<file path="config.mk">
export PLATFORM = ihp-sg13g2
export DESIGN_NAME = spi_xfer_ctrl
export DESIGN_NICKNAME = d
export VERILOG_FILES = /design/src/rtl/spi_pkg.sv /design/src/rtl/spi_clk_gen.sv /design/src/rtl/spi_xfer_ctrl.sv
export SDC_FILE = /design/constraint.sdc
export NUM_CORES = 1
export LEC_CHECK = 0
export ABC_AREA = 1
export BUFFER_PORTS_ARGS = -buffer_cell sg13g2_buf_4
export CORE_MARGIN = 22
export CORE_UTILIZATION = 30
export CTS_CLUSTER_DIAMETER = 60
export DETAILED_ROUTE_END_ITERATION = 10
export HOLD_SLACK_MARGIN = 0.1
export PLACE_DENSITY = 0.56
export SLEW_MARGIN = 20
export SYNTH_ARGS = -nofsm -noshare
export SYNTH_HDL_FRONTEND = slang
export SYNTH_SLANG_ARGS = --single-unit
</file>
<file path="constraint.sdc">
create_clock -name clk -period 1.75 [get_ports clk]
set_input_delay 0.35 -clock clk [delete_from_list [all_inputs] [get_ports clk]]
set_output_delay 0.35 -clock clk [all_outputs]
set_load 0.1 [all_outputs]
</file>
<file path="src/rtl/spi_pkg.sv">
// Shared types and helpers for the SPI transfer sequencer.
//   xfer_state_t : sequencer FSM states
//   SPI_DATA_W   : default SPI word width
//   bit_cnt_w()  : width of a counter that must hold 0..data_w
package spi_pkg;

  localparam int unsigned SPI_DATA_W = 8;

  typedef enum logic [2:0] {
    IDLE,
    LOAD,
    SETUP,
    SHIFT,
    PUSH,
    NEXT,
    GAP
  } xfer_state_t;

  function automatic int unsigned bit_cnt_w(input int unsigned data_w);
    return $clog2(data_w + 1);
  endfunction

endpackage

</file>
<file path="src/rtl/spi_clk_gen.sv">
// SCLK half-period generator.
// While run_i is high a counter steps 0..CLK_DIV-1 and tick_o pulses for one
// cycle on the last count. When toggle_i is also high the tick flips sclk_o,
// and rise_o / fall_o flag which kind of edge that tick produces.
// Ports:
//   clk_i, rst_i      : clock, synchronous active-high reset
//   run_i             : counter runs (counter held at 0 otherwise)
//   toggle_i          : ticks toggle sclk_o
//   tick_o            : one-cycle pulse every CLK_DIV running cycles
//   rise_o, fall_o    : tick that drives sclk_o 0->1 / 1->0
//   sclk_o            : registered SPI clock level
module spi_clk_gen #(
  parameter int unsigned CLK_DIV = 4
) (
  input  logic clk_i,
  input  logic rst_i,
  input  logic run_i,
  input  logic toggle_i,
  output logic tick_o,
  output logic rise_o,
  output logic fall_o,
  output logic sclk_o
);

  localparam int unsigned DivW = (CLK_DIV > 1) ? $clog2(CLK_DIV) : 1;
  localparam logic [DivW-1:0] CntMax = DivW'(CLK_DIV - 1);

  logic [DivW-1:0] cnt_q, cnt_d;
  logic            sclk_q, sclk_d;

  always_comb begin
    tick_o = run_i && (cnt_q == CntMax);
    rise_o = tick_o && toggle_i && !sclk_q;
    fall_o = tick_o && toggle_i && sclk_q;
    cnt_d  = (!run_i || tick_o) ? '0 : cnt_q + 1'b1;
    sclk_d = sclk_q ^ (tick_o && toggle_i);
  end

  always_ff @(posedge clk_i) begin
    if (rst_i) begin
      cnt_q  <= '0;
      sclk_q <= 1'b0;
    end else begin
      cnt_q  <= cnt_d;
      sclk_q <= sclk_d;
    end
  end

  assign sclk_o = sclk_q;

endmodule

</file>
<file path="src/rtl/spi_xfer_ctrl.sv">
// SPI mode-0 transfer sequencer between TX FIFO, SPI pins and RX FIFO.
// Pops a word from the TX FIFO, shifts it out on mosi while sampling miso,
// pushes the received word into the RX FIFO, and keeps cs_n low across
// back-to-back words while enable is high and TX data remains.
// Optional build macro SPI_LSB_FIRST_EN adds the lsb_first input (sampled when
// a word is loaded); without it words are always MSB-first.
// Ports:
//   clk, rst                 : clock, synchronous active-high reset
//   enable                   : allow bursts to start/continue
//   tx_empty, tx_rd_en,
//   tx_rd_data               : TX FIFO side (data valid cycle after tx_rd_en)
//   rx_full, rx_wr_en,
//   rx_wr_data               : RX FIFO side
//   sclk, mosi, miso, cs_n   : SPI pins (miso already synchronised)
//   busy                     : sequencer not in IDLE
module spi_xfer_ctrl
  import spi_pkg::*;
#(
  parameter int unsigned DATA_W  = SPI_DATA_W,
  parameter int unsigned CLK_DIV = 4,
  parameter int unsigned CS_GAP  = 2
) (
  input  logic              clk,
  input  logic              rst,
  input  logic              enable,
  input  logic              tx_empty,
  output logic              tx_rd_en,
  input  logic [DATA_W-1:0] tx_rd_data,
  input  logic              rx_full,
  output logic              rx_wr_en,
  output logic [DATA_W-1:0] rx_wr_data,
  output logic              sclk,
  output logic              mosi,
  input  logic              miso,
  output logic              cs_n,
  output logic              busy
`ifdef SPI_LSB_FIRST_EN
  ,
  input  logic              lsb_first
`endif
);

  localparam int unsigned   CntW    = bit_cnt_w(DATA_W);
  localparam logic [CntW-1:0] LastBit = CntW'(DATA_W - 1);
  localparam int unsigned   GapW    = $clog2(CS_GAP + 1);
  localparam logic [GapW-1:0] GapLast = GapW'(CS_GAP - 1);

  xfer_state_t       state_q, state_d;
  logic [DATA_W-1:0] sh_q, sh_d;
  logic [CntW-1:0]   bit_cnt_q, bit_cnt_d;
  logic [GapW-1:0]   gap_cnt_q, gap_cnt_d;
  logic              first_q, first_d;
  logic              lsb_q, lsb_d;
  logic              tx_rd_en_q, tx_rd_en_d;
  logic              rx_wr_en_q, rx_wr_en_d;
  logic [DATA_W-1:0] rx_wr_data_q, rx_wr_data_d;
  logic              mosi_q, mosi_d;
  logic              cs_n_q, cs_n_d;
  logic              busy_q, busy_d;

  logic lsb_in;
  logic tick, rise, fall;

`ifdef SPI_LSB_FIRST_EN
  assign lsb_in = lsb_first;
`else
  assign lsb_in = 1'b0;
`endif

  spi_clk_gen #(
    .CLK_DIV(CLK_DIV)
  ) u_clk_gen (
    .clk_i   (clk),
    .rst_i   (rst),
    .run_i   ((state_q == SETUP) || (state_q == SHIFT)),
    .toggle_i(state_q == SHIFT),
    .tick_o  (tick),
    .rise_o  (rise),
    .fall_o  (fall),
    .sclk_o  (sclk)
  );

  always_comb begin
    state_d      = state_q;
    sh_d         = sh_q;
    bit_cnt_d    = bit_cnt_q;
    gap_cnt_d    = gap_cnt_q;
    first_d      = first_q;
    lsb_d        = lsb_q;
    tx_rd_en_d   = 1'b0;
    rx_wr_en_d   = 1'b0;
    rx_wr_data_d = rx_wr_data_q;
    mosi_d       = mosi_q;
    cs_n_d       = cs_n_q;

    unique case (state_q)
      IDLE: begin
        if (enable && !tx_empty) begin
          tx_rd_en_d = 1'b1;
          first_d    = 1'b1;
          state_d    = LOAD;
        end
      end
      LOAD: begin
        // First LOAD cycle carries the read pulse; FIFO data is valid in the next one.
        if (!tx_rd_en_q) begin
          sh_d      = tx_rd_data;
          lsb_d     = lsb_in;
          mosi_d    = lsb_in ? tx_rd_data[0] : tx_rd_data[DATA_W-1];
          cs_n_d    = 1'b0;
          bit_cnt_d = '0;
          state_d   = first_q ? SETUP : SHIFT;
        end
      end
      SETUP: begin
        if (tick) state_d = SHIFT;
      end
      SHIFT: begin
        if (rise) begin
          sh_d = lsb_q ? {miso, sh_q[DATA_W-1:1]} : {sh_q[DATA_W-2:0], miso};
        end else if (fall) begin
          if (bit_cnt_q == LastBit) begin
            bit_cnt_d = '0;
            state_d   = PUSH;
          end else begin
            bit_cnt_d = bit_cnt_q + 1'b1;
            mosi_d    = lsb_q ? sh_q[0] : sh_q[DATA_W-1];
          end
        end
      end
      PUSH: begin
        if (!rx_full) begin
          rx_wr_en_d   = 1'b1;
          rx_wr_data_d = sh_q;
          state_d      = NEXT;
        end
      end
      NEXT: begin
        if (enable && !tx_empty) begin
          tx_rd_en_d = 1'b1;
          first_d    = 1'b0;
          state_d    = LOAD;
        end else begin
          cs_n_d    = 1'b1;
          gap_cnt_d = '0;
          state_d   = GAP;
        end
      end
      GAP: begin
        if (gap_cnt_q == GapLast) state_d = IDLE;
        else                      gap_cnt_d = gap_cnt_q + 1'b1;
      end
      default: state_d = IDLE;
    endcase

    busy_d = (state_d != IDLE);
  end

  always_ff @(posedge clk) begin
    if (rst) begin
      state_q      <= IDLE;
      sh_q         <= '0;
      bit_cnt_q    <= '0;
      gap_cnt_q    <= '0;
      first_q      <= 1'b0;
      lsb_q        <= 1'b0;
      tx_rd_en_q   <= 1'b0;
      rx_wr_en_q   <= 1'b0;
      rx_wr_data_q <= '0;
      mosi_q       <= 1'b0;
      cs_n_q       <= 1'b1;
      busy_q       <= 1'b0;
    end else begin
      state_q      <= state_d;
      sh_q         <= sh_d;
      bit_cnt_q    <= bit_cnt_d;
      gap_cnt_q    <= gap_cnt_d;
      first_q      <= first_d;
      lsb_q        <= lsb_d;
      tx_rd_en_q   <= tx_rd_en_d;
      rx_wr_en_q   <= rx_wr_en_d;
      rx_wr_data_q <= rx_wr_data_d;
      mosi_q       <= mosi_d;
      cs_n_q       <= cs_n_d;
      busy_q       <= busy_d;
    end
  end

  assign tx_rd_en   = tx_rd_en_q;
  assign rx_wr_en   = rx_wr_en_q;
  assign rx_wr_data = rx_wr_data_q;
  assign mosi       = mosi_q;
  assign cs_n       = cs_n_q;
  assign busy       = busy_q;

endmodule
</file>
## Yosys cells after proc, flatten, opt, wreduce, memory -nomap -nowiden

Index checks and enable logic that the tools add are counted.

- Flip-flop bits (word level): 34
- Bits in latches: 0
- RAM bits: 0
- Bits in read-only memories: 0
- Bits of input ports: 14
- Output and inout port bits: 14
- Logic and storage cells: 100
- Memories kept: 0

- $add $sub $neg: 3
- Multipliers: 0
- Divide/modulo/power cells: 0
- $lt $le $gt $ge: 0
- Equal/unequal tests: 18
- Shift operators: 0
- Mux-type cells: 35
- Bitwise operators: 4
- Reduce and logical (&&, ||, !) cells: 27

Operators with widths:

| cell | count |
|---|---|
| 3-bit two-way mux | 9 |
| 3-bit case mux with 7 select lines | 1 |
| 2-bit inequality test (second input constant) | 9 |
| 4-bit two-way mux | 4 |
| 8-bit two-way mux | 2 |
| 8-bit case mux with 2 select lines | 1 |
| 3-bit AND reduction | 4 |
| 1-bit two-way mux | 11 |
| 3-bit equality test (second input constant) | 3 |
| 4-bit case mux with 2 select lines | 1 |
| 2-bit nonzero test | 4 |
| 2-bit OR reduction | 4 |
| 3-bit by 2-bit equality test with 1-bit output (second input constant) | 2 |
| 1-bit case mux with 2 select lines | 3 |
| 1-bit logical AND | 5 |
| 5-bit AND reduction | 1 |
| 2-bit by 1-bit adder with 2-bit output (second input constant) | 2 |
| 4-bit by 1-bit adder with 4-bit output (second input constant) | 1 |
| 4-bit by 3-bit equality test with 1-bit output (second input constant) | 1 |
| 2-bit two-way mux | 2 |
| 2-bit case mux with 2 select lines | 1 |
| 4-bit AND reduction | 1 |
| 3-bit by 1-bit equality test with 1-bit output (second input constant) | 1 |
| 1-bit logical NOT | 3 |
| 8 further kinds | 11 |

## Depth between registers and ports, before layout

- Depth after elaboration: 9
- Mapped depth: 8
- Mapped depth without buffers: 8

## Cells and area by module

A second synthesis with hierarchy kept.

- Cells, all modules: 205
- Area total of the unflattened synthesis: 3,151.6 µm²

By module, submodules not included:

| module | instances | cells an instance | area an instance (µm²) | sequential area each (µm²) |
|---|---|---|---|---|
| spi_xfer_ctrl | 1 | 187 | 2,868.6 | 1,518.7 |
| spi_clk_gen | 1 | 18 | 283.0 | 147.0 |

## Worst setup path after synthesis

No wires, ideal clock.

- Kind: reg2reg
- Start: register tx_rd_en_q (netlist: tx_rd_en)
- End: register sh_q[1]
- Setup time: 0.123 ns
- Data arrival time: 1.043 ns
- Required time: 1.627 ns
- Slack: 0.584 ns
- Cell stages (with the launch flop): 7
- Path buffers: 1
- Period minus slack after synthesis: 1.166 ns
- Path through: dfrbpq_1 -> nor2_1 -> inv_1 -> nand2_2 -> buf_8 -> o21ai_1 -> a21oi_1

- Longest elaborated chain between the ends: 2

RTL lines:

| item | RTL line | source |
|---|---|---|
| start: declaration | spi_xfer_ctrl.sv:54 | `logic tx_rd_en_q, tx_rd_en_d;` |
| start signal: assignment | spi_xfer_ctrl.sv:180 | `tx_rd_en_q <= tx_rd_en_d;` |
| 2-bit inequality test (no source line) | - |  |
| 3-bit AND reduction (no source line) | - |  |
| end signal: assignment | spi_xfer_ctrl.sv:162 | `sh_q <= '0;` |
| end signal: assignment | spi_xfer_ctrl.sv:175 | `sh_q <= sh_d;` |
| end: declaration | spi_xfer_ctrl.sv:49 | `logic [DATA_W-1:0] sh_q, sh_d;` |

No other way between the ends.
A chain may end at the register's enable or synchronous reset.

## Worst setup path after layout

- Start: register state_q[1]
- End: register sh_q[5]

- Longest elaborated chain between the ends: 7
- Elaborated cells between the ends (all ways): 12
- Classes of those cells: eq/ne (5); mux (1); reduce/logical (6)

RTL lines:

| item | RTL line | source |
|---|---|---|
| start: declaration | spi_xfer_ctrl.sv:48 | `xfer_state_t state_q, state_d;` |
| start signal: assignment | spi_xfer_ctrl.sv:174 | `state_q <= state_d;` |
| 3-bit by 2-bit equality test with 1-bit output (on tied branches) | spi_xfer_ctrl.sv:75, spi_xfer_ctrl.sv:76, spi_xfer_ctrl.sv:96 |  |
| 1-bit logical OR | spi_xfer_ctrl.sv:75 | `.run_i ((state_q == SETUP) \|\| (state_q == SHIFT)),` |
| 1-bit logical AND | spi_clk_gen.sv:32 | `tick_o = run_i && (cnt_q == CntMax);` |
| 1-bit logical AND (2 in a row) | spi_clk_gen.sv:33 | `rise_o = tick_o && toggle_i && !sclk_q;` |
| 2-bit inequality test (no source line) | - |  |
| 3-bit AND reduction (no source line) | - |  |

Several ways; a longest one is shown, not always the timed one.

==> metrics <==
leading area contributor after synthesis=dfrbpq_1; Layout Nets=approximately 290; outcome=completed; port buffer count=27; max-fanout violation count=0; most common cell in the synthesized netlist=a21oi_1; area of the multi-input gates=0.00114 mm²; Metal4 Routed Length=49 µm; RSZ-0062 raised after global routing=no; total CTS buffers=9; Avg Cell Area, Syn=15.1 µm²; Worst Path Arrival=roughly 1.4 ns; Die Wd=about 140 µm; clock root buffer=buf_4; Yosys warnings=1; VDD IR max=between 2 and 3 mV; post-synthesis sequential area ratio=0.550; reg2reg path depth=7; final core utilization=0.387; min-delay src=u_clk_gen.cnt_q[0]; tap cells=0; r2r setup slk=between 0.4 and 0.5 ns; Slew Limit Headroom=0.914; vias per std cell=about 5.0; drt drc=0; Yosys top cell area share=0.550; Yosys cell types=19; WL Metal3=about 2.3 mm; Yosys reg bits=34; Power Dens Cells=around 470 mW/mm²; diode count=0; htree depth=3; sequential cell area=~0.0017 mm²; final hold vios=0; Finish-stage setup viols=0; crit path kind=register to register; Die H=144 µm; WL final=slightly above 5 mm; Rows=26; pin count of the biggest net entering global routing=9; Final Critical Period=between 1 and 1.5 ns; fill count=between 600 and 700; CP required=~1.9 ns; layout cell share with drive strength beyond 1=0.151; CTS tree=done; WL/cell=~19 µm; max-cap viol count=0; startpoint types=register; Metal2 wire length=between 2 and 3 mm; sink count of the clock tree=34; period utilization=0.719; Crit Reg-Reg Endpoint=sh_q[5]; Clock Path Buffers=2; first-pass GRT wire length=roughly 8.4 mm; vias in the first global route=between 1000 and 1500; Starting DRT DRC Count=74; Post-CTS Setup Bufs=0; CTS resizes=0; CP Capture Type=register; Max Slew Vio Count=0; post-route ant nets=0; ys flop type=dfrbpq_1; Min-Delay Endpoint=u_clk_gen.cnt_q[0]; number of I/O pins=28; die area=between 0.02 and 0.025 mm²; Post-CTS Hold Buffers=0; top sig layer=Metal4; Max Clock Skew=0.00430 ns; Crit Path Max Fanout=8; router iterations before antenna repair=4; Hold Path Class=register to register; Setup TNS=0 ns; Static Leak=between 300 and 400 nW; Global Route Usage Sum=0.0370; Worst-path clk slew=roughly 0.04 ns; Area Growth Syn to Fin=26.1%; Post-Syn Area=0.00303 mm²; routability cong.=a little under 0.5; Worst R2R Start=state_q[1]; Synth top cells by count=a21oi_1 (35), dfrbpq_1 (34), inv_1 (25), nor2_1 (24), nand2_1 (23); detailed placer's ending HPWL=4.05 mm; Syn Inst Count=roughly 200; hold path depth=1; Max Clk Rate=about 790 MHz; dominant cells by area after synthesis=dfrbpq_1 (55%), a21oi_1 (10%), o21ai_1 (6.0%); core area=slightly below 0.01 mm²; grt ovf=0; via count=1393; worst-skew pair later-pin latency=~0.23 ns; initial antenna violation count=0; slew at the pin closest to its max-slew limit=0.216 ns; Starting Density=0.307
-- sequential cells by signal, summed over array words and instances (netlist names) --
signal / flops
rx_wr_en: 1
state_q: 3
mosi: 1
u_clk_gen.cnt_q: 2
bit_cnt_q: 4
gap_cnt_q: 2
cs_n: 1
rx_wr_data: 8
busy: 1
u_clk_gen.sclk_o: 1
sh_q: 8
first_q: 1
tx_rd_en: 1
-- report_power, final --
part           internal, mW  switching (mW)
combinational        0.0853           0.144
sequential             1.13          0.0292
clock                 0.198           0.192
total                  1.41           0.366
-- cell usage in the layout (no fill, tap or decap) --
cell and n:
buf_4 36, a21oi_1 35, dfrbpq_1 34, tiehi 34, inv_1 31, nor2_1 24, nand2_1 23, o21ai_1 20
nor2b_1 11, nand3_1 10, buf_1 8, nor3_1 4, nor2_2 2, inv_4 1, nor3_2 1, nand2_2 1
nand2b_1 1, nand4_1 1, buf_2 1
-- metrics by stage --
stage | cells | setup WS [ns] | hold WS (ns) | area (µm²) | total power, mW
3_3_place_gp | 263 | 0.495 | 0.259 | 3650 | 1.40
4_1_cts | 278 | 0.486 | 0.272 | 3820 | 1.80
2_1_floorplan | 234 | 0.584 | 0.245 | 3270 | 1.34
5_1_grt | 278 | 0.352 | 0.269 | 3820 | 1.86
6_report | 278 | 0.491 | 0.269 | 3820 | 1.78
3_5_place_dp | 263 | 0.505 | 0.263 | 3650 | 1.40
-- worst max-delay path by stage --
| stage | startpoint | endpoint | slack [ns] | cells after the start |
|---|---|---|---|---|
| after CTS | state_q[2] | busy | 0.49 | 8 |
| after floorplan | tx_rd_en | sh_q[1] | 0.58 | 6 |
| after detailed placement | state_q[1] | sh_q[4] | 0.50 | 7 |
| after global routing | state_q[2] | busy | 0.35 | 8 |
| after global placement | state_q[2] | busy | 0.50 | 8 |
| final | state_q[1] | sh_q[5] | 0.49 | 7 |
-- layout make-up --
cell class                      count  area share
Sequential cell                    34       0.436
Multi-Input combinational cell    133       0.298
Timing Repair Buffer               36       0.120
Tie cell                           34      0.0646
Inverter                           26      0.0385
Clock buffer                        9      0.0342
Clock inverter                      6     0.00856
-- metal layers --
metal,GRT usage,up-vias
Metal1,-,797
Metal4,0,0
Metal3,0.0594,11
Metal5,0,-
Metal2,0.0923,585
-- critical path, stage by stage, from the launching register on --
cell      delay (ns)
dfrbpq_1        0.27
nand3_1         0.19
buf_1           0.18
buf_1           0.15
buf_1           0.15
nor2b_1         0.08
a21oi_1         0.04
a21oi_1         0.08
-- kinds of logic (layout without fill, tap and decap cells) --
logic type      Yosys count  in the layout  synth area share
simple gates             78             78             0.210
compound gates           55             55             0.165
flops                    34             34             0.550
buf+inv                  33             77            0.0719
other cells               1             34           0.00240
Note: power is estimated with default switching activity, not from simulation.
